This run uses the ASAP7 PDK with modified .lib files. The gates' delay, capacitance and power values were changed, so the results differ from those of the original ASAP7. The other PDK files (.lef, .gds, wire RC) are unchanged.

## config.mk

```make
export PLATFORM = asap7
export DESIGN_NAME = serial_comp_fsm
export DESIGN_NICKNAME = d
export VERILOG_FILES = /design/src/rtl/serial_comp_fsm.sv
export SDC_FILE = /design/constraint.sdc
export NUM_CORES = 1
export LEC_CHECK = 0
export BUFFER_PORTS_ARGS = -buffer_cell BUFx2_ASAP7_75t_R
export CAP_MARGIN = 40
export CORE_MARGIN = 1
export CORE_UTILIZATION = 25
export CORNER = TC
export CTS_BUF_LIST = BUFx4_ASAP7_75t_R BUFx8_ASAP7_75t_R
export DETAILED_ROUTE_END_ITERATION = 12
export GPL_TIMING_DRIVEN = 0
export HOLD_SLACK_MARGIN = 6.0
export PLACE_DENSITY = 0.41
export SYNTH_ARGS = -nofsm -noshare
export SYNTH_HDL_FRONTEND = slang
export SYNTH_SLANG_ARGS = --single-unit
export TC_NLDM_LIB_FILES = /design/modified/asap7sc7p5t_AO_RVT_TT_nldm_211120.lib /design/modified/asap7sc7p5t_INVBUF_RVT_TT_nldm_220122.lib /design/modified/asap7sc7p5t_OA_RVT_TT_nldm_211120.lib /design/modified/asap7sc7p5t_SIMPLE_RVT_TT_nldm_211120.lib /design/modified/asap7sc7p5t_SEQ_RVT_TT_nldm_220123.lib
```

## constraint.sdc

```tcl
# times in ps, capacitances in fF
create_clock -name clk -period 160 [get_ports clk]
set_clock_uncertainty 5 [all_clocks]
set_input_delay 24 -clock clk [delete_from_list [all_inputs] [get_ports clk]]
set_output_delay 24 -clock clk [all_outputs]
set_load 5 [all_outputs]
```

## src/rtl/serial_comp_fsm.sv

```systemverilog
// Bit-serial MSB-first unsigned magnitude comparator with registered results.
// Define SERIAL_COMP_EARLY_EXIT_EN to finish on the first differing bit instead of after WIDTH bits.
module serial_comp_fsm #(
    parameter int unsigned WIDTH = 8
) (
    input  logic             clk,
    input  logic             rst_n,
    input  logic             start,
    input  logic [WIDTH-1:0] a,
    input  logic [WIDTH-1:0] b,
    output logic             busy,
    output logic             done,
    output logic             aeb,
    output logic             agb,
    output logic             alb
);

    localparam int unsigned IdxW = (WIDTH > 1) ? $clog2(WIDTH) : 1;

    typedef enum logic [1:0] {StIdle, StShift, StDone} state_e;

    state_e           state_q;
    logic [WIDTH-1:0] a_q, b_q;
    logic [IdxW-1:0]  idx_q;
    logic             decided_q, gt_q;

    logic a_bit, b_bit, diff, decided_d, gt_d, last, finish;

    // Only the first differing bit may set the sticky decision; later bits are ignored.
    always_comb begin
        a_bit     = a_q[idx_q];
        b_bit     = b_q[idx_q];
        diff      = !decided_q && (a_bit != b_bit);
        decided_d = decided_q | diff;
        gt_d      = diff ? a_bit : gt_q;
        last      = (idx_q == '0);
`ifdef SERIAL_COMP_EARLY_EXIT_EN
        finish    = diff | last;
`else
        finish    = last;
`endif
    end

    always_ff @(posedge clk or negedge rst_n) begin
        if (!rst_n) begin
            state_q   <= StIdle;
            a_q       <= '0;
            b_q       <= '0;
            idx_q     <= '0;
            decided_q <= 1'b0;
            gt_q      <= 1'b0;
            busy      <= 1'b0;
            done      <= 1'b0;
            aeb       <= 1'b0;
            agb       <= 1'b0;
            alb       <= 1'b0;
        end else begin
            case (state_q)
                StIdle: begin
                    done <= 1'b0;
                    if (start) begin
                        a_q       <= a;
                        b_q       <= b;
                        idx_q     <= IdxW'(WIDTH - 1);
                        decided_q <= 1'b0;
                        gt_q      <= 1'b0;
                        aeb       <= 1'b0;
                        agb       <= 1'b0;
                        alb       <= 1'b0;
                        busy      <= 1'b1;
                        state_q   <= StShift;
                    end
                end
                StShift: begin
                    decided_q <= decided_d;
                    gt_q      <= gt_d;
                    if (finish) begin
                        aeb     <= !decided_d;
                        agb     <= decided_d & gt_d;
                        alb     <= decided_d & !gt_d;
                        busy    <= 1'b0;
                        done    <= 1'b1;
                        state_q <= StDone;
                    end else begin
                        idx_q <= idx_q - 1'b1;
                    end
                end
                StDone: begin
                    done    <= 1'b0;
                    state_q <= StIdle;
                end
                default: begin
                    busy    <= 1'b0;
                    done    <= 1'b0;
                    state_q <= StIdle;
                end
            endcase
        end
    end

endmodule
```

## asap7_excerpts/config.mk

```make
# Some lines of asap7/config.mk
# The design's config.mk overrides what is set with ?=.
export DONT_USE_CELLS          = *x1p*_ASAP7* *xp*_ASAP7*
export DONT_USE_CELLS          += SDF* ICG*
export IO_PLACER_H             ?= M4
export IO_PLACER_V             ?= M5
export PLACE_DENSITY ?= 0.60
export MIN_ROUTING_LAYER       ?= M2
export MIN_CLK_ROUTING_LAYER   ?= M4
export MAX_ROUTING_LAYER       ?= M7
```

## asap7_excerpts/tech.lef

```lef
# Some lines of asap7/lef/asap7_tech_1x_201209.lef
LAYER M1
  TYPE ROUTING ;
  DIRECTION VERTICAL ;
  PITCH 0.036 ;
  WIDTH 0.018 ;
END M1
LAYER M2
  TYPE ROUTING ;
  DIRECTION HORIZONTAL ;
  WIDTH 0.018 ;
  PITCH 0.045 0.036 ;
END M2
LAYER M3
  TYPE ROUTING ;
  DIRECTION VERTICAL ;
  PITCH 0.036 ;
  WIDTH 0.018 ;
END M3
LAYER M4
  TYPE ROUTING ;
  DIRECTION HORIZONTAL ;
  PITCH 0.048 ;
  WIDTH 0.024 ;
END M4
LAYER M5
  TYPE ROUTING ;
  DIRECTION VERTICAL ;
  PITCH 0.048 ;
  WIDTH 0.024 ;
END M5
LAYER M6
  TYPE ROUTING ;
  DIRECTION HORIZONTAL ;
  PITCH 0.064 ;
  WIDTH 0.032 ;
END M6
LAYER M7
  TYPE ROUTING ;
  DIRECTION VERTICAL ;
  PITCH 0.064 ;
  WIDTH 0.032 ;
  TYPE ROUTING ;
  DIRECTION VERTICAL ;
END M7
# Some lines of asap7/lef/asap7sc7p5t_28_R_1x_220121a.lef
SITE asap7sc7p5t
  CLASS CORE ;
  SIZE 0.054 BY 0.270 ;
END asap7sc7p5t
```

## asap7_excerpts/setRC.tcl

```tcl
# Some lines of asap7/setRC.tcl
# kohm/um and fF/um, for estimates until the routed wires are extracted.
set_layer_rc -layer M2 -resistance 4.62311E-02 -capacitance 1.84542E-01
set_layer_rc -layer M3 -resistance 3.63251E-02 -capacitance 1.53955E-01
set_layer_rc -layer M4 -resistance 2.03083E-02 -capacitance 1.89434E-01
set_layer_rc -layer M5 -resistance 1.93005E-02 -capacitance 1.71593E-01
set_layer_rc -layer M6 -resistance 1.18619E-02 -capacitance 1.76146E-01
set_layer_rc -layer M7 -resistance 1.25311E-02 -capacitance 1.47030E-01
set_wire_rc -signal -resistance 3.23151E-02 -capacitance 1.73323E-01
set_wire_rc -clock -resistance 5.13971E-02 -capacitance 1.44549E-01
```

## asap7_excerpts/modified/cells.lib

```liberty
/* Modified .lib (not the original ASAP7 values) */
/* An excerpt, not the whole library; the values are the modified ones that the flow read. Cells:
   for some kinds of gate, the type with the most instances after synthesis of the first run. Some
   cells of the worst setup path after layout of the first run are included. Some of that path's
   arcs have their delay table, with only the index points near the path's slews and loads. Where
   several tables fit an arc's edges, the slowest sets its delay; tables that set no delay on this
   path are left out. Further tables are examples, with their first few index points only. All files
   have the units and conditions of the first. Everything else is left out. */
/* /design/modified/asap7sc7p5t_AO_RVT_TT_nldm_211120.lib (modified) */
library (asap7sc7p5t_AO_RVT_TT_nldm_211120) {
  delay_model : table_lookup;
  capacitive_load_unit (1,ff);
  leakage_power_unit : "1pW";
  time_unit : "1ps";
  voltage_unit : "1V";
  input_threshold_pct_fall : 50;
  input_threshold_pct_rise : 50;
  nom_voltage : 0.7;
  output_threshold_pct_fall : 50;
  output_threshold_pct_rise : 50;
  slew_lower_threshold_pct_fall : 10;
  slew_lower_threshold_pct_rise : 10;
  slew_upper_threshold_pct_fall : 90;
  slew_upper_threshold_pct_rise : 90;
  lu_table_template (delay_template_7x7_x1) {
    variable_1 : input_net_transition;
    variable_2 : total_output_net_capacitance;
  }
  power_lut_template (power_template_7x7_x1) {
    variable_1 : input_transition_time;
    variable_2 : total_output_net_capacitance;
  }
  cell (AO21x1_ASAP7_75t_R) {
    area : 0.08748;
    leakage_power () {
      value : 137.106;
    }
    pin (Y) {
      direction : output;
      function : "(A1 * A2) + (B)";
      internal_power () {
        related_pin : "B";
        when : "(!A1 * !A2)";
        rise_power (power_template_7x7_x1) {
          index_1 ("5, 10");
          index_2 ("0.72, 1.44, 2.88");
          values ( \
            "0.120276, 0.1251, 0.12905", \
            "0.115325, 0.119877, 0.123972" \
          );
        }
      }
    }
    pin (A1) {
      direction : input;
      capacitance : 0.611627;
    }
    pin (A2) {
      direction : input;
      capacitance : 0.627022;
    }
    pin (B) {
      direction : input;
      capacitance : 0.627811;
    }
  }
  cell (AO32x2_ASAP7_75t_R) {
    area : 0.13122;
    pin (Y) {
      direction : output;
      function : "(A1 * A2 * A3) + (B1 * B2)";
      timing () {
        related_pin : "B2";
        timing_sense : positive_unate;
        timing_type : combinational;
        when : "(A1 * A2 * !A3 * B1)";
        cell_rise (delay_template_7x7_x1) {
          index_1 ("10, 20");
          index_2 ("1.44, 2.88");
          values ( \
            "25.3793, 29.244", \
            "27.3424, 31.2022" \
          );
        }
      }
    }
    pin (A1) {
      direction : input;
      capacitance : 0.559239;
    }
    pin (A2) {
      direction : input;
      capacitance : 0.458322;
    }
    pin (A3) {
      direction : input;
      capacitance : 0.510395;
    }
    pin (B1) {
      direction : input;
      capacitance : 0.48891;
    }
    pin (B2) {
      direction : input;
      capacitance : 0.441478;
    }
  }
}
/* /design/modified/asap7sc7p5t_INVBUF_RVT_TT_nldm_220122.lib (modified) */
library (asap7sc7p5t_INVBUF_RVT_TT_nldm_211120) {
  lu_table_template (delay_template_7x7_x1) {
    variable_1 : input_net_transition;
    variable_2 : total_output_net_capacitance;
  }
  cell (BUFx2_ASAP7_75t_R) {
    area : 0.0729;
    leakage_power () {
      value : 77.7628;
    }
    pin (Y) {
      direction : output;
      function : "A";
    }
    pin (A) {
      direction : input;
      capacitance : 0.438109;
    }
  }
  cell (BUFx6f_ASAP7_75t_R) {
    area : 0.1458;
    pin (Y) {
      direction : output;
      function : "A";
      timing () {
        related_pin : "A";
        timing_sense : positive_unate;
        timing_type : combinational;
        cell_fall (delay_template_7x7_x1) {
          index_1 ("10, 20");
          index_2 ("5.76, 11.52");
          values ( \
            "13.1579, 15.6444", \
            "15.4961, 17.9828" \
          );
        }
      }
    }
    pin (A) {
      direction : input;
      capacitance : 0.986353;
    }
  }
  cell (INVx1_ASAP7_75t_R) {
    area : 0.04374;
    leakage_power () {
      value : 35.2996;
    }
    pin (Y) {
      direction : output;
      function : "!A";
      timing () {
        related_pin : "A";
        timing_sense : negative_unate;
        timing_type : combinational;
        cell_rise (delay_template_7x7_x1) {
          index_1 ("5, 10");
          index_2 ("0.72, 1.44, 2.88");
          values ( \
            "3.66079, 5.21586, 8.25502", \
            "4.61066, 6.15643, 9.17584" \
          );
        }
      }
    }
    pin (A) {
      direction : input;
      capacitance : 0.576533;
    }
  }
}
/* /design/modified/asap7sc7p5t_OA_RVT_TT_nldm_211120.lib (modified) */
library (asap7sc7p5t_OA_RVT_TT_nldm_211120) {
  lu_table_template (delay_template_7x7_x1) {
    variable_1 : input_net_transition;
    variable_2 : total_output_net_capacitance;
  }
  cell (OA211x2_ASAP7_75t_R) {
    area : 0.11664;
    leakage_power () {
      value : 145.77;
    }
    pin (Y) {
      direction : output;
      function : "(A1 * B * C) + (A2 * B * C)";
      timing () {
        related_pin : "A2";
        timing_sense : positive_unate;
        timing_type : combinational;
        cell_fall (delay_template_7x7_x1) {
          index_1 ("5, 10");
          index_2 ("1.44, 2.88, 5.76");
          values ( \
            "21.4593, 24.1592, 28.4825", \
            "22.3632, 25.055, 29.3697" \
          );
        }
      }
    }
    pin (A1) {
      direction : input;
      capacitance : 0.395355;
    }
    pin (A2) {
      direction : input;
      capacitance : 0.418695;
    }
    pin (B) {
      direction : input;
      capacitance : 0.318988;
    }
    pin (C) {
      direction : input;
      capacitance : 0.327608;
    }
  }
}
/* /design/modified/asap7sc7p5t_SIMPLE_RVT_TT_nldm_211120.lib (modified) */
library (asap7sc7p5t_SIMPLE_RVT_TT_nldm_211120) {
  lu_table_template (delay_template_7x7_x1) {
    variable_1 : input_net_transition;
    variable_2 : total_output_net_capacitance;
  }
  power_lut_template (power_template_7x7_x1) {
    variable_1 : input_transition_time;
    variable_2 : total_output_net_capacitance;
  }
  cell (AND2x2_ASAP7_75t_R) {
    area : 0.08748;
    leakage_power () {
      value : 154.28;
    }
    pin (Y) {
      direction : output;
      function : "(A * B)";
      timing () {
        related_pin : "A";
        timing_sense : positive_unate;
        timing_type : combinational;
        cell_rise (delay_template_7x7_x1) {
          index_1 ("5, 10");
          index_2 ("1.44, 2.88, 5.76");
          values ( \
            "13.3427, 15.8031, 20.0777", \
            "14.1744, 16.6274, 20.9185" \
          );
        }
      }
    }
    pin (A) {
      direction : input;
      capacitance : 0.497826;
    }
    pin (B) {
      direction : input;
      capacitance : 0.542112;
    }
  }
  cell (NAND2x1_ASAP7_75t_R) {
    area : 0.08748;
    leakage_power () {
      value : 93.9726;
    }
    pin (Y) {
      direction : output;
      function : "(!A) + (!B)";
    }
    pin (A) {
      direction : input;
      capacitance : 0.871361;
    }
    pin (B) {
      direction : input;
      capacitance : 0.871491;
    }
  }
  cell (NAND2x2_ASAP7_75t_R) {
    area : 0.1458;
    pin (Y) {
      direction : output;
      function : "(!A) + (!B)";
      timing () {
        related_pin : "B";
        timing_sense : negative_unate;
        timing_type : combinational;
        cell_rise (delay_template_7x7_x1) {
          index_1 ("10, 20, 40");
          index_2 ("1.44, 2.88, 5.76, 11.52");
          values ( \
            "8.54485, 11.0769, 15.9546, 25.5803", \
            "11.1642, 14.043, 18.9252, 28.5089", \
            "14.9278, 18.7965, 24.9681, 34.8698" \
          );
        }
      }
    }
    pin (A) {
      direction : input;
      capacitance : 1.6914;
    }
    pin (B) {
      direction : input;
      capacitance : 1.79478;
    }
  }
  cell (NOR2x1_ASAP7_75t_R) {
    area : 0.08748;
    leakage_power () {
      value : 54.9821;
    }
    pin (Y) {
      direction : output;
      function : "(!A * !B)";
      timing () {
        related_pin : "A";
        timing_sense : negative_unate;
        timing_type : combinational;
        cell_rise (delay_template_7x7_x1) {
          index_1 ("5, 10");
          index_2 ("0.72, 1.44, 2.88");
          values ( \
            "5.88756, 7.66735, 11.1736", \
            "6.84139, 8.63524, 12.1597" \
          );
        }
      }
      internal_power () {
        related_pin : "B";
        rise_power (power_template_7x7_x1) {
          index_1 ("5, 10");
          index_2 ("0.72, 1.44, 2.88");
          values ( \
            "0.303348, 0.309293, 0.313565", \
            "0.293731, 0.302878, 0.305416" \
          );
        }
      }
    }
    pin (A) {
      direction : input;
      capacitance : 0.811102;
    }
    pin (B) {
      direction : input;
      capacitance : 0.823916;
    }
  }
  cell (OR3x1_ASAP7_75t_R) {
    area : 0.08748;
    leakage_power () {
      value : 107.677;
    }
    pin (Y) {
      direction : output;
      function : "(A) + (B) + (C)";
      timing () {
        related_pin : "C";
        timing_sense : positive_unate;
        timing_type : combinational;
        cell_fall (delay_template_7x7_x1) {
          index_1 ("5, 10");
          index_2 ("1.44, 2.88, 5.76");
          values ( \
            "23.6518, 28.108, 35.8275", \
            "24.5031, 28.9657, 36.6626" \
          );
        }
      }
    }
    pin (A) {
      direction : input;
      capacitance : 0.502783;
    }
    pin (B) {
      direction : input;
      capacitance : 0.470103;
    }
    pin (C) {
      direction : input;
      capacitance : 0.470346;
    }
  }
  cell (TIEHIx1_ASAP7_75t_R) {
    area : 0.04374;
    leakage_power () {
      value : 0.78915;
    }
    pin (H) {
      direction : output;
      function : "1";
    }
  }
  cell (XNOR2x1_ASAP7_75t_R) {
    area : 0.17496;
    leakage_power () {
      value : 146.379;
    }
    pin (Y) {
      direction : output;
      function : "(A * B) + (!A * !B)";
      timing () {
        related_pin : "B";
        timing_sense : positive_unate;
        timing_type : combinational;
        when : "A";
        cell_rise (delay_template_7x7_x1) {
          index_1 ("20, 40");
          index_2 ("0.72, 1.44");
          values ( \
            "12.5558, 13.6716", \
            "14.6089, 15.7736" \
          );
        }
      }
    }
    pin (A) {
      direction : input;
      capacitance : 1.27643;
    }
    pin (B) {
      direction : input;
      capacitance : 1.27373;
    }
  }
}
/* /design/modified/asap7sc7p5t_SEQ_RVT_TT_nldm_220123.lib (modified) */
library (asap7sc7p5t_SEQ_RVT_TT_nldm_220123) {
  lu_table_template (delay_template_7x7) {
    variable_1 : input_net_transition;
    variable_2 : total_output_net_capacitance;
  }
  power_lut_template (passive_power_template_7x1) {
    variable_1 : input_transition_time;
  }
  cell (DFFASRHQNx1_ASAP7_75t_R) {
    area : 0.37908;
    leakage_power () {
      value : 242.386;
    }
    pin (QN) {
      direction : output;
      function : "IQN";
      timing () {
        related_pin : "CLK";
        timing_sense : non_unate;
        timing_type : rising_edge;
        cell_fall (delay_template_7x7) {
          index_1 ("10, 20");
          index_2 ("0.72, 1.44");
          values ( \
            "33.4972, 37.1119", \
            "35.5788, 39.1945" \
          );
        }
      }
    }
    pin (CLK) {
      direction : input;
      capacitance : 0.36569;
      internal_power () {
        when : "(!D * !RESETN * !SETN * !QN)";
        rise_power (passive_power_template_7x1) {
          index_1 ("5, 10");
          values ( \
            "0.360469, 0.356546" \
          );
        }
      }
    }
    pin (D) {
      direction : input;
      capacitance : 0.443726;
    }
    pin (RESETN) {
      direction : input;
      capacitance : 0.584434;
    }
    pin (SETN) {
      direction : input;
      capacitance : 0.852766;
    }
    ff (IQN,IQNN) {
      clear : "!SETN";
      clocked_on : "CLK";
      next_state : "!D";
      preset : "!RESETN";
    }
  }
}
```

(results with the modified .lib)
* After elaboration in Yosys (flattened, before gate mapping)
Cells that the tools add are included.
Storage, ports and cells: bits in writable memories 0, input port bits 19, register bits 28, bits in latches 0, memories 0, bits in read-only memories 0, logic and storage cells 61
Operators by class: magnitude comparators 1, $add $sub $neg 1, muxes and demuxes 25, bitwise logic cells 4, reduce and logical (&&, ||, !) cells 13, equality and inequality tests 6, shift-type cells 0, divide/modulo/power cells 0, multiply operators 0
Operator list (number):
- $mux 1 | 11
- $pmux 1 s2 | 5
- $reduce_and 3->1 | 3
- $bmux 1 s3 | 2
- $mux 3 | 2
- $ne 2x2->1 const B | 3
- $pmux 3 s2 | 1
- $reduce_and 2->1 | 3
- $lt 3x4->1 const B | 1
- $mux 2 | 2
- $pmux 2 s2 | 1
- $logic_not 1->1 | 3
- $logic_not 3->1 | 1
- $pmux 1 s3 | 1
- $sub 3x1->3 const B | 1
- $and 1x1->1 | 2
- $eq 2x1->1 const B | 1
- $eq 2x2->1 const B | 1
- $logic_not 2->1 | 1
- $reduce_bool 2->1 | 1
- $logic_and 1x1->1 | 1
- $ne 1x1->1 | 1
- $not 1->1 | 1
- $or 1x1->1 | 1

* Longest topological paths before layout
Gate-level depths: netlist of the first run.
depth after elaboration 9, gate-level depth with buffers 8, depth with buffers taken out 7

* Least setup slack after synthesis of the first run
Ideal clock, no wire load.
path kind flip-flop to flip-flop, start register idx_q[0], end register aeb, required time 143.2 ps, setup time 11.8 ps, buffers on the path 1, stages on the path, launching flop included 7, arrival time 158.1 ps, path slack -14.9 ps, period minus slack after synthesis 174.9 ps, cells stage by stage DFFASRHQNx1 BUFx6f OA211x2 AOI211x1 AO21x1 XNOR2x1 AO32x2
Between the ends: cells in the longest elaborated chain, start to end 8
Ends and longest elaborated chain:
- start: declaration | RTL line 24 | logic [IdxW-1:0] idx_q;
- start signal: assignment | RTL line 64 | idx_q <= IdxW'(WIDTH - 1);
- start signal: assignment | RTL line 85 | idx_q <= idx_q - 1'b1;
- $bmux 1 s3 (on tied branches) | RTL line 31, 32
- $mux 1 (on tied branches) | RTL line 31, 32
- $ne 1x1->1 | RTL line 33 | diff = !decided_q && (a_bit != b_bit);
- $logic_and 1x1->1 | RTL line 33
- $or 1x1->1 | RTL line 34 | decided_d = decided_q | diff;
- $logic_not 1->1 | RTL line 78 | aeb <= !decided_d;
- $mux 1 | RTL line 77 | if (finish) begin
- $pmux 1 s2 | RTL line 58 | case (state_q)
- end signal: assignment | RTL line 78
- end: declaration | RTL line 13 | output logic aeb,
Several ways; a longest one is shown, not always the timed one. The select of a mux whose other input is x is not followed. A chain may end at the register's enable or synchronous reset.

* Worst setup path in the final report of the first run
start register idx_q[1], end register aeb
Same word-level chain as after synthesis.

* The excerpt's cells in the synthesized netlist of the first run
Instances and area:
- DFFASRHQNx1 | number 28, area of all instances 10.614 µm²
- AO21x1 | number 21, area of all instances 1.837 µm²
- INVx1 | number 19, area of all instances 0.831 µm²
- NOR2x1 | number 16, area of all instances 1.400 µm²
- AND2x2 | number 12, area of all instances 1.050 µm²
- NAND2x1 | number 10, area of all instances 0.875 µm²
- OA211x2 | number 8, area of all instances 0.933 µm²
- BUFx2 | number 5, area of all instances 0.364 µm²
- OR3x1 | number 4, area of all instances 0.350 µm²
- BUFx6f | number 2, area of all instances 0.292 µm²
- XNOR2x1 | number 1, area of all instances 0.175 µm²
- NAND2x2 | number 1, area of all instances 0.146 µm²
- AO32x2 | number 1, area of all instances 0.131 µm²
- TIEHIx1 | number 1, area of all instances 0.044 µm²
- types not in the excerpt (10) | number 21, area of all instances 2.537 µm²
- all cells | number 150, area of all instances 21.578 µm²

* Cell delays on the worst setup path of the routed design of the first run
Extracted parasitics: loads include the wires, and delays are computed at the effective capacitance, not at the whole load.
Start of the path: path kind flip-flop to flip-flop, clock arrival at the launching flip-flop 33.7 ps
Arcs:
- DFFASRHQNx1 | timing arc CLK to QN, transitions rise to fall, input wire delay 0.0 ps, slew at the input 16.1 ps, fanout 1, load 1.16 fF, arc delay 36.9 ps
- BUFx6f | timing arc A to Y, transitions fall to fall, input wire delay 0.1 ps, slew at the input 15.5 ps, fanout 6, load 6.30 fF, arc delay 14.4 ps
- BUFx12f | timing arc A to Y, transitions fall to fall, input wire delay 0.5 ps, slew at the input 8.4 ps, fanout 5, load 2.70 fF, arc delay 10.7 ps
- OA211x2 | timing arc A2 to Y, transitions fall to fall, input wire delay 0.1 ps, slew at the input 4.3 ps, fanout 1, load 0.76 fF, arc delay 20.0 ps
- OR3x1 | timing arc C to Y, transitions fall to fall, input wire delay 0.1 ps, slew at the input 8.9 ps, fanout 2, load 2.73 fF, arc delay 28.1 ps
- NAND2x2 | timing arc B to Y, transitions fall to rise, input wire delay 0.4 ps, slew at the input 19.5 ps, fanout 4, load 3.69 fF, arc delay 15.1 ps
- XNOR2x1 | timing arc B to Y, transitions rise to rise, input wire delay 0.4 ps, slew at the input 20.4 ps, fanout 2, load 1.16 fF, arc delay 13.3 ps
- AO32x2 | timing arc B2 to Y, transitions rise to rise, input wire delay 0.1 ps, slew at the input 10.4 ps, fanout 1, load 0.51 fF, arc delay 22.9 ps
At the end point: arrival time 197.0 ps, required time 179.3 ps, path slack -17.8 ps

(results with the modified .lib)
==> flow_summary.json, run 1 <==
{
  "vdd_drop_max_v": 0.00748,
  "layout_min_cycle_time_ps": 178,
  "initial_core_util_pct": 25.5,
  "wl_m4_um": 32,
  "nFillCells": 463,
  "mostFrequentLayoutCell": "BUFx2",
  "drtPass1Iterations": 2,
  "timing.rr.start": "idx_q[1]$_DFFE_PN0P_",
  "rrSetupSlack_ps": -18,
  "hp-class": "in -> async",
  "cts_buffer_depth": 2,
  "synth_xor_area_share_pct": 1.55,
  "synth_compound_area_share_pct": 20.5,
  "first_iter_violations": 49,
  "synth-seq-cells": 28,
  "post-route-drc-count": 0,
  "top_layer": "M5",
  "mostFrequentLayoutCells": "BUFx2 (37), DFFASRHQNx1 (28), TIEHIx1 (28)",
  "drv_cap": 0,
  "grt_max_degree": 29,
  "htreeDepth": 1,
  "p_leak_nw": 15.7,
  "critical_path.startpoint": "idx_q[1]$_DFFE_PN0P_",
  "r2r_cells": 7,
  "routedLengthm2_um": 195,
  "crit_path_end_kind": "register",
  "setup_tns_ps": -62.5,
  "period_share_pct": 111,
  "netlist.area_leader.share_pct": 49.2,
  "die_h_um": 11.3,
  "cpMaxStageDelayCell": "DFFASRHQNx1",
  "cts.sinks": 28,
  "fmax_ghz": 5.63,
  "worst-setup-path-type": "reg -> reg",
  "netlist_instances": 150,
  "fin_ws_ps": -17.8,
  "clk_pin_slew_ps": 18,
  "insertion_delay_ps": 35,
  "synth-async-reset-ratio_pct": 100,
  "io_pins": 24,
  "dpl.hpwl_um": 315,
  "overflow": 0,
  "wl_m3_um": 204,
  "crit_chain": "BUFx6f -> BUFx12f -> OA211x2 -> OR3x1 -> NAND2x2 -> XNOR2x1 -> AO32x2",
  "rows": 34,
  "synth_comb_area_leader": "compound AO/OA/AOI/OAI gates",
  "avgSynthCellArea_um2": 0.144,
  "synth_seq_area_share_pct": 49.2,
  "antenna_cells": 0,
  "syn_to_final_growth_pct": 33.0,
  "power_density_mw_per_mm2": 46300,
  "synth_fa_ha_area_share_pct": 0,
  "grt_pass1_wl_um": 720,
  "r2r_end": "aeb$_DFFE_PN0P_",
  "grtUsageTotal_pct": 4.56,
  "yosys.area.top_type": "DFFASRHQNx1",
  "finalSetupViolations": 5,
  "ys.flop_type": "DFFASRHQNx1",
  "cts_tree": "built",
  "netlist_area_um2": 21.6,
  "netlist_top_cells_area": "DFFASRHQNx1 (49%), AO21x1 (8.5%), NOR2x1 (6.5%), AND2x2 (4.9%), OA211x2 (4.3%)",
  "die_w_um": 11.3,
  "layout.nets": 245,
  "max_stage_delay_ps": 37,
  "io_buffers": 23,
  "vias_per_cell": 5.21,
  "maxSlewViolCount": 0,
  "finalWeightedCongestion": 0.531,
  "max_slew_margin_pct": 76.8,
  "worstPathArrival_ps": 197,
  "instances_no_fill": 292,
  "violations": "setup timing",
  "rsz0062_at_grt": "true",
  "worstSetupEndpoint": "aeb$_DFFE_PN0P_",
  "dp.cells": 268,
  "startpoint_type": "register",
  "critPathRequiredTime_ps": 179,
  "dieArea_um2": 127,
  "synth_simple_gate_area_share_pct": 20.1,
  "hold-worst-slack_ps": 5.38,
  "post-route-cell-area_um2": 28.7,
  "hold_violations": 0,
  "outcome": "finished, violations left",
  "detail_route.wl_per_cell_um": 1.51,
  "power_mw": 1.33,
  "dr_total_vias": 1521,
  "cp_max_fo": 6,
  "routed_wl_um": 442,
  "first_global_vias": 1479,
  "coreArea_um2": 84.8,
  "tightestPinTransition_ps": 74.4,
  "ant_nets": 0,
  "synth_cell_type_count": 24,
  "yosysWarnings": 1,
  "numCtsBuffers": 3,
  "clock-root-buffer": "BUFx4",
  "drive_gt1_share_pct": 39.3,
  "place_area_um2": 26.4
}
-- cells in the mapped netlist (all sizes together) (2+ instances only) --
master,n
INV,20
AOI21,2
AO21,21
OR3,4
OA21,5
AND3,6
OA211,8
AND2,12
AOI211,2
DFFASRHQN,28
NAND2,11
BUF,8
NOR2,16
-- where the power goes --
group          internal, mW  switching, mW
Combinational         0.401          0.327
Sequential            0.459         0.0607
Clock                0.0280         0.0521
-- final cells by class --
| cell class | count | area [um^2] | share of cell area (%) |
|---|---|---|---|
| plain buffers | 8 | 0.933 | 3.25 |
| repair buffers | 44 | 3.43 | 11.9 |
| tie cells | 28 | 1.22 | 4.27 |
| well taps | 68 | 1.98 | 6.91 |
| flip-flops and latches | 28 | 10.6 | 37.0 |
| inverters | 20 | 0.919 | 3.20 |
| multi-input cells | 93 | 9.29 | 32.4 |
| clock buffers | 3 | 0.306 | 1.07 |
-- logic make-up after synthesis --
| logic type | Yosys count |
|---|---|
| xor gates and xnor gates | 2 |
| buffers and inverters | 28 |
| and+or+nand+nor | 49 |
| DFF | 28 |
| AOI/OAI and AO/OA | 42 |
| other | 1 |
-- sequential cells by signal, indices dropped and copies added, names as in the netlist --
name	cells
agb	1
decided_q	1
idx_q	3
busy	1
gt_q	1
aeb	1
alb	1
state_q	2
b_q	8
a_q	8
done	1
-- metal layers --
layer  vias up  track usage (%)
M1         607                -
M7           -                0
M6           0                0
M2         843             10.9
M3          59             8.68
M5           0             1.11
M4          12             1.65
-- how the worst min path moves through the flow --
stage,start,to,slack [ps],cells past startpoint
floorplan,rst_n,a_q[0]$_DFFE_PN0P_,6,0
finish,rst_n,state_q[1]$_DFFE_PN0P_,5,2
global route,rst_n,state_q[1]$_DFFE_PN0P_,9,2
global placement,rst_n,busy$_DFFE_PN0P_,37,1
detailed placement,rst_n,busy$_DFFE_PN0P_,37,1
CTS,rst_n,busy$_DFFE_PN0P_,9,2
-- stage by stage --
step	worst slack (ps)	util [%]
6_report	-17.8	33.8
5_1_grt	-23.0	33.8
4_1_cts	-18.6	33.8
3_5_place_dp	-24.9	31.2
3_3_place_gp	-26.8	31.2
2_1_floorplan	-14.1	-
-- repair_timing --
item | CTS | global route
endpoints found under the setup margin | 6 | 6
gates resized for setup | 5 | 1
hold buffers | 10 | 0
pin swaps | 9 | 3
setup buffers | 11 | 1
hold endpoints to repair | 37 | 0
-- worst max-delay path: cells and delay by family (launching register included) --
kind	cells	cell delay [ps]
and+or+nand+nor	2	43
AOI/OAI and AO/OA	2	43
DFF	1	37
buffers and inverters	2	25
xor gates and xnor gates	1	13
Note: power is estimated with default switching activity, not from simulation.
==> run 2, diff against run 1 <==
--- a/config.mk
+++ b/config.mk
@@ -8,13 +8,13 @@
 export BUFFER_PORTS_ARGS = -buffer_cell BUFx2_ASAP7_75t_R
 export CAP_MARGIN = 40
 export CORE_MARGIN = 1
-export CORE_UTILIZATION = 25
+export CORE_UTILIZATION = 26
 export CORNER = TC
 export CTS_BUF_LIST = BUFx4_ASAP7_75t_R BUFx8_ASAP7_75t_R
 export DETAILED_ROUTE_END_ITERATION = 12
-export GPL_TIMING_DRIVEN = 0
+export GPL_TIMING_DRIVEN = 1
 export HOLD_SLACK_MARGIN = 6.0
-export PLACE_DENSITY = 0.41
+export PLACE_DENSITY = 0.42
 export SYNTH_ARGS = -nofsm -noshare
 export SYNTH_HDL_FRONTEND = slang
 export SYNTH_SLANG_ARGS = --single-unit
(results with the modified .lib)
==> run 2 against run 1 <==
The flow still finishes with violations (setup timing). Routed wire length decreased by 5.4%. Sequential power hardly changed. Via count grew 1.2%. Fmax is 2.5% higher. Final area rose by 0.81%. Register-to-register slack better by 4 ps. Utilization rose by 1.9 points. Die area down 3.2%. Combinational power grew 0.8%. Clock power rose by 8.0%. Hold slack lost 1.6 ps. Flip-flop and latch count unchanged. Critical path type unchanged. Critical endpoint unchanged. Largest cell class unchanged. Largest power group unchanged. Highest routed layer unchanged.
==> flow_summary.json, run 2 (synthesis gave the netlist of run 1 again) <==
{
  "fmax_ghz": 5.77,
  "detail_route.wl_per_cell_um": 1.41,
  "crit_chain": "BUFx6f -> NAND2x1 -> OA211x2 -> OR3x1 -> NAND2x2 -> XNOR2x1 -> AO32x2",
  "grtUsageTotal_pct": 4.38,
  "layout.nets": 251,
  "worstPathArrival_ps": 194,
  "setup_tns_ps": -43.6,
  "startpoint_type": "register",
  "top_layer": "M5",
  "hp-class": "in -> async",
  "swShare_pct": 32.8,
  "first_global_vias": 1484,
  "nFillCells": 418,
  "grt_pass1_wl_um": 692,
  "numCtsBuffers": 3,
  "p_switching_mw": 0.439,
  "die_h_um": 11.1,
  "cpMaxStageDelayCell": "DFFASRHQNx1",
  "vias_per_cell": 5.18,
  "finalSetupViolations": 5,
  "cts.sinks": 28,
  "reg.largest.list": "a_q: 8 flops, b_q: 8 flops, idx_q: 3 flops",
  "place_area_um2": 27.7,
  "syn_to_final_growth_pct": 34.1,
  "grt_max_degree": 29,
  "tightestPinTransition_ps": 76.0,
  "period_share_pct": 108,
  "max_stage_delay_ps": 36,
  "r2r_cells": 7,
  "io_buffers": 23,
  "rows": 33,
  "clk_pin_slew_ps": 18,
  "insertion_delay_ps": 35,
  "mostFrequentLayoutCells": "BUFx2 (33), DFFASRHQNx1 (28), TIEHIx1 (28)",
  "cp_max_fo": 9,
  "r2r_end": "aeb$_DFFE_PN0P_",
  "worst-setup-path-type": "reg -> reg",
  "first_iter_violations": 11,
  "dr_total_vias": 1539,
  "cts_tree": "built",
  "wl_m4_um": 21,
  "vdd_drop_max_v": 0.00762,
  "timing.rr.start": "idx_q[1]$_DFFE_PN0P_",
  "hold_violations": 0,
  "power_frac_clock_pct": 6.5,
  "clock-root-buffer": "BUFx4",
  "post-route-drc-count": 0,
  "critPathRequiredTime_ps": 180,
  "p_seq_share_pct": 38.7,
  "max_slew_margin_pct": 76.3,
  "io_pins": 24,
  "drtPass1Iterations": 2,
  "cts_buffer_depth": 2,
  "violations": "setup timing",
  "finalWeightedCongestion": 0.504,
  "internal-power_mw": 0.900,
  "antenna_cells": 0,
  "overflow": 0,
  "coreArea_um2": 80.8,
  "outcome": "finished, violations left",
  "mostFrequentLayoutCell": "BUFx2",
  "p_leak_nw": 15.9,
  "htreeDepth": 1,
  "rsz0062_at_grt": "true",
  "die_w_um": 11.1,
  "rrSetupSlack_ps": -13,
  "maxSlewViolCount": 0,
  "post-route-cell-area_um2": 28.9,
  "dpl.hpwl_um": 322,
  "ant_nets": 0,
  "crit_path_end_kind": "register",
  "power_density_mw_per_mm2": 46300,
  "drv_cap": 0,
  "power_mw": 1.34,
  "dieArea_um2": 123,
  "routed_wl_um": 418,
  "share_comb_of_total_power_pct": 54.8,
  "wl_m3_um": 202,
  "layout_min_cycle_time_ps": 173,
  "fin_ws_ps": -13.4,
  "drive_gt1_share_pct": 39.8,
  "initial_core_util_pct": 26.7,
  "routedLengthm2_um": 184
}
==> run 2: cell types whose count changed in the layout (fill, tap and decap cells not counted) <==
| cell | change |
|---|---|
| BUFx2 | -4 |
| NAND2x2 | -1 |
| AND3x2 | +1 |
| BUFx12f | -1 |
| INVx3 | +1 |
| AND3x4 | -1 |
| INVx2 | -2 |
| BUFx3 | +11 |
| INVx1 | +2 |
| NAND2x1 | +1 |
==> run 2: final cells by class <==
| cell class | instances | area (um^2) | share of cell area, % |
|---|---|---|---|
| Sequential cell | 28 | 10.6 | 36.7 |
| Multi-Input combinational cell | 93 | 9.13 | 31.6 |
| Timing Repair Buffer | 58 | 4.77 | 16.5 |
| Tap cell | 66 | 1.92 | 6.65 |
| Tie cell | 28 | 1.22 | 4.23 |
| Inverter | 20 | 0.889 | 3.07 |
| Clock buffer | 3 | 0.306 | 1.06 |
| Clock inverter | 1 | 0.0729 | 0.252 |
==> run 2: timing repair <==
action / CTS / global route
pin swaps: 3 / 1
endpoints found under the hold margin: 37 / 0
setup endpoints to repair: 5 / 5
setup buffers: 1 / 0
hold buffers: 10 / 0
resized for setup: 1 / 0
==> run 2: power groups by stage <==
stage          clock, mW  combinational [mW]  sequential (mW)
5_1_grt           0.0958               0.768            0.526
2_1_floorplan          0               0.567            0.522
4_1_cts           0.0906               0.738            0.521
3_3_place_gp           0               0.723            0.529
6_report          0.0865               0.734            0.519
3_5_place_dp           0               0.726            0.528
==> run 2: worst max-delay path by stage <==
stage               slack, ps  cells after the start                to            startpoint
finish                    -13                      7   aeb$_DFFE_PN0P_  idx_q[1]$_DFFE_PN0P_
global route              -18                      7   aeb$_DFFE_PN0P_  idx_q[1]$_DFFE_PN0P_
CTS                       -14                      7   aeb$_DFFE_PN0P_  idx_q[1]$_DFFE_PN0P_
detailed placement        -13                      7   aeb$_DFFE_PN0P_  idx_q[1]$_DFFE_PN0P_
global placement          -12                      7   aeb$_DFFE_PN0P_  idx_q[1]$_DFFE_PN0P_
floorplan                 -14                      7  gt_q$_DFFE_PN0P_  idx_q[0]$_DFFE_PN0P_
==> run 2: stage by stage <==
stage,util [%],hold WS [ps],instances,worst slack (ps)
CTS,35.8,6.71,297,-14.1
detailed placement,34.3,36.5,282,-12.6
global route,35.8,7.79,297,-18.2
finish,35.8,3.77,297,-13.4
floorplan,-,5.88,177,-14.1
global placement,34.3,36.2,282,-12.1
==> run 2: critical path: cells and delay by family (launching register included) <==
family	cells	cell delay [ps]
compound gates	2	46
xor+xnor	1	13
buf+inv	1	13
flops	1	36
simple gates	3	50
==> run 2: per-layer routing <==
metal | vias up | track usage (%)
M3 | 44 | 8.57
M5 | 0 | 1.37
M6 | 0 | 0
M1 | 620 | -
M4 | 12 | 1.51
M2 | 863 | 9.89
M7 | - | 0
==> run 3, diff against run 2 <==
--- a/config.mk
+++ b/config.mk
@@ -19,3 +19,4 @@
 export SYNTH_HDL_FRONTEND = slang
 export SYNTH_SLANG_ARGS = --single-unit
 export TC_NLDM_LIB_FILES = /design/modified/asap7sc7p5t_AO_RVT_TT_nldm_211120.lib /design/modified/asap7sc7p5t_INVBUF_RVT_TT_nldm_220122.lib /design/modified/asap7sc7p5t_OA_RVT_TT_nldm_211120.lib /design/modified/asap7sc7p5t_SIMPLE_RVT_TT_nldm_211120.lib /design/modified/asap7sc7p5t_SEQ_RVT_TT_nldm_220123.lib
+export TNS_END_PERCENT = 5
(results with the modified .lib)
==> run 3 against run 2 <==
The run still ends with setup timing unresolved. Fmax is 2.3% lower. Total power up 0.21%. Via count rose by 2.0%. Largest power group unchanged. Clock power increased by 0.5%. Sequential power hardly changed. Register-to-register slack got worse by 4 ps. Global-route usage barely moved. Worst setup slack lost 4.0 ps. Final cell count rose by 0.34%. Combinational power hardly changed. Critical path type unchanged. Sequential share of layout area decreased by 0.15 points.
==> flow_summary.json, run 3 (synthesis gave the netlist of run 1 again) <==
{
  "place_area_um2": 27.5,
  "p_seq_share_pct": 38.8,
  "post-route-cell-area_um2": 29.0,
  "post-route-drc-count": 0,
  "detail_route.wl_per_cell_um": 1.45,
  "antenna_cells": 0,
  "violations": "setup timing",
  "layout.nets": 252,
  "swShare_pct": 33.2,
  "power_mw": 1.34,
  "first_global_vias": 1490,
  "cts_buffer_depth": 2,
  "grt_pass1_wl_um": 695,
  "power_density_mw_per_mm2": 46200,
  "crit_path_end_kind": "register",
  "outcome": "finished, violations left",
  "max_slew_margin_pct": 79.5,
  "r2r_end": "aeb$_DFFE_PN0P_",
  "drv_cap": 0,
  "grtUsageTotal_pct": 4.41,
  "die_w_um": 11.1,
  "whs_path_depth": 3,
  "mostFrequentLayoutCell": "BUFx2",
  "setup_tns_ps": -59.7,
  "rrSetupSlack_ps": -17,
  "period_share_pct": 111,
  "worstPathArrival_ps": 196,
  "hp-class": "in -> reg",
  "startpoint_type": "register",
  "syn_to_final_growth_pct": 34.6,
  "clock-root-buffer": "BUFx4",
  "critical_path.startpoint": "idx_q[1]$_DFFE_PN0P_",
  "hold_violations": 0,
  "instances_no_fill": 298,
  "initial_core_util_pct": 26.7,
  "layout_min_cycle_time_ps": 177,
  "finalWeightedCongestion": 0.515,
  "overflow": 0,
  "mostFrequentLayoutCells": "BUFx2 (35), DFFASRHQNx1 (28), TIEHIx1 (28)",
  "fin_ws_ps": -17.4,
  "finalSetupViolations": 5,
  "multi_input_area_um2": 9.19,
  "hold-worst-slack_ps": 10.3,
  "cp_max_fo": 8,
  "vdd_drop_max_v": 0.00790,
  "htreeDepth": 1,
  "seq_area_um2": 10.6,
  "clk_pin_slew_ps": 18,
  "dp.cells": 280,
  "fin_util_pct": 35.9,
  "io_pins": 24,
  "die_h_um": 11.1,
  "io_buffers": 23,
  "critPathRequiredTime_ps": 179,
  "routed_wl_um": 432,
  "internal-power_mw": 0.897,
  "coreArea_um2": 80.8,
  "cts_tree": "built",
  "ant_nets": 0,
  "hold_start": "b[7]",
  "drive_gt1_share_pct": 40.5,
  "worst-setup-path-type": "reg -> reg",
  "reg.largest.list": "a_q: 8 flops, b_q: 8 flops, idx_q: 3 flops",
  "insertion_delay_ps": 35,
  "cts.sinks": 28,
  "nFillCells": 423,
  "power_frac_clock_pct": 6.5,
  "holdPathEnd": "b_q[7]$_DFFE_PN0P_",
  "dpl.hpwl_um": 336,
  "fmax_ghz": 5.64,
  "rsz0062_at_grt": "true",
  "numCtsBuffers": 3,
  "timing.rr.start": "idx_q[1]$_DFFE_PN0P_",
  "grt_max_degree": 27,
  "place_ws_ps": -16.1,
  "maxSlewViolCount": 0,
  "rows": 33,
  "vias_per_cell": 5.27,
  "r2r_cells": 7,
  "first_iter_violations": 48,
  "drtPass1Iterations": 3,
  "tightestPinTransition_ps": 65.7,
  "dr_total_vias": 1570,
  "dieArea_um2": 123,
  "share_comb_of_total_power_pct": 54.7,
  "p_leak_nw": 15.9,
  "p_switching_mw": 0.445
}
## run 3: metal layers
| metal | part of all wire (%) | vias to the layer above | wire length [um] | global-route usage (%) |
|---|---|---|---|---|
| M3 | 48 | 47 | 208 | 8.59 |
| M7 | 0 | - | 0 | 0 |
| M1 | - | 622 | - | - |
| M2 | 44 | 887 | 192 | 10.2 |
| M4 | 4.6 | 14 | 20 | 1.28 |
| M6 | 0 | 0 | 0 | 0 |
| M5 | 2.8 | 0 | 12 | 1.43 |
## run 3: power groups by stage
stage / logic (mW) / registers [mW] / clock network [mW]
final: 0.735 / 0.521 / 0.0869
after global routing: 0.772 / 0.525 / 0.0952
after CTS: 0.733 / 0.522 / 0.0903
after detailed placement: 0.697 / 0.529 / 0
after global placement: 0.692 / 0.529 / 0
after floorplan: 0.566 / 0.522 / 0
## run 3: final cells by class
class / instances / share of cell area, %
timing repair buffer: 59 / 16.6
tap: 66 / 6.63
tie: 28 / 4.22
clock inverter: 1 / 0.251
multi-input combinational: 93 / 31.6
inverter: 20 / 3.06
clock buffer: 3 / 1.05
sequential: 28 / 36.5
## run 3: worst max path at each step
stage	endpoint	slack, ps	cells after the start
after floorplan	gt_q$_DFFE_PN0P_	-14	7
after global placement	aeb$_DFFE_PN0P_	-14	7
after detailed placement	aeb$_DFFE_PN0P_	-16	7
after CTS	aeb$_DFFE_PN0P_	-17	7
after global routing	agb$_DFFE_PN0P_	-22	8
final	aeb$_DFFE_PN0P_	-17	7
## run 3: timing repair
| item | 4_1_cts | 5_1_grt |
|---|---|---|
| pin swaps | 3 | 5 |
| hold buffers | 12 | 0 |
| setup buffers | 2 | 0 |
| endpoints found under the hold margin | 37 | 0 |
| setup endpoints to repair | 4 | 6 |
| gates resized for setup | 0 | 2 |
## run 3: critical path: stages, from the launching register on
cell         delay (ps)
DFFASRHQNx1          38
BUFx6f               14
NAND2x1               6
OA211x2              23
OR3x1                27
NAND2x2              16
XNOR2x1              13
AO32x2               23
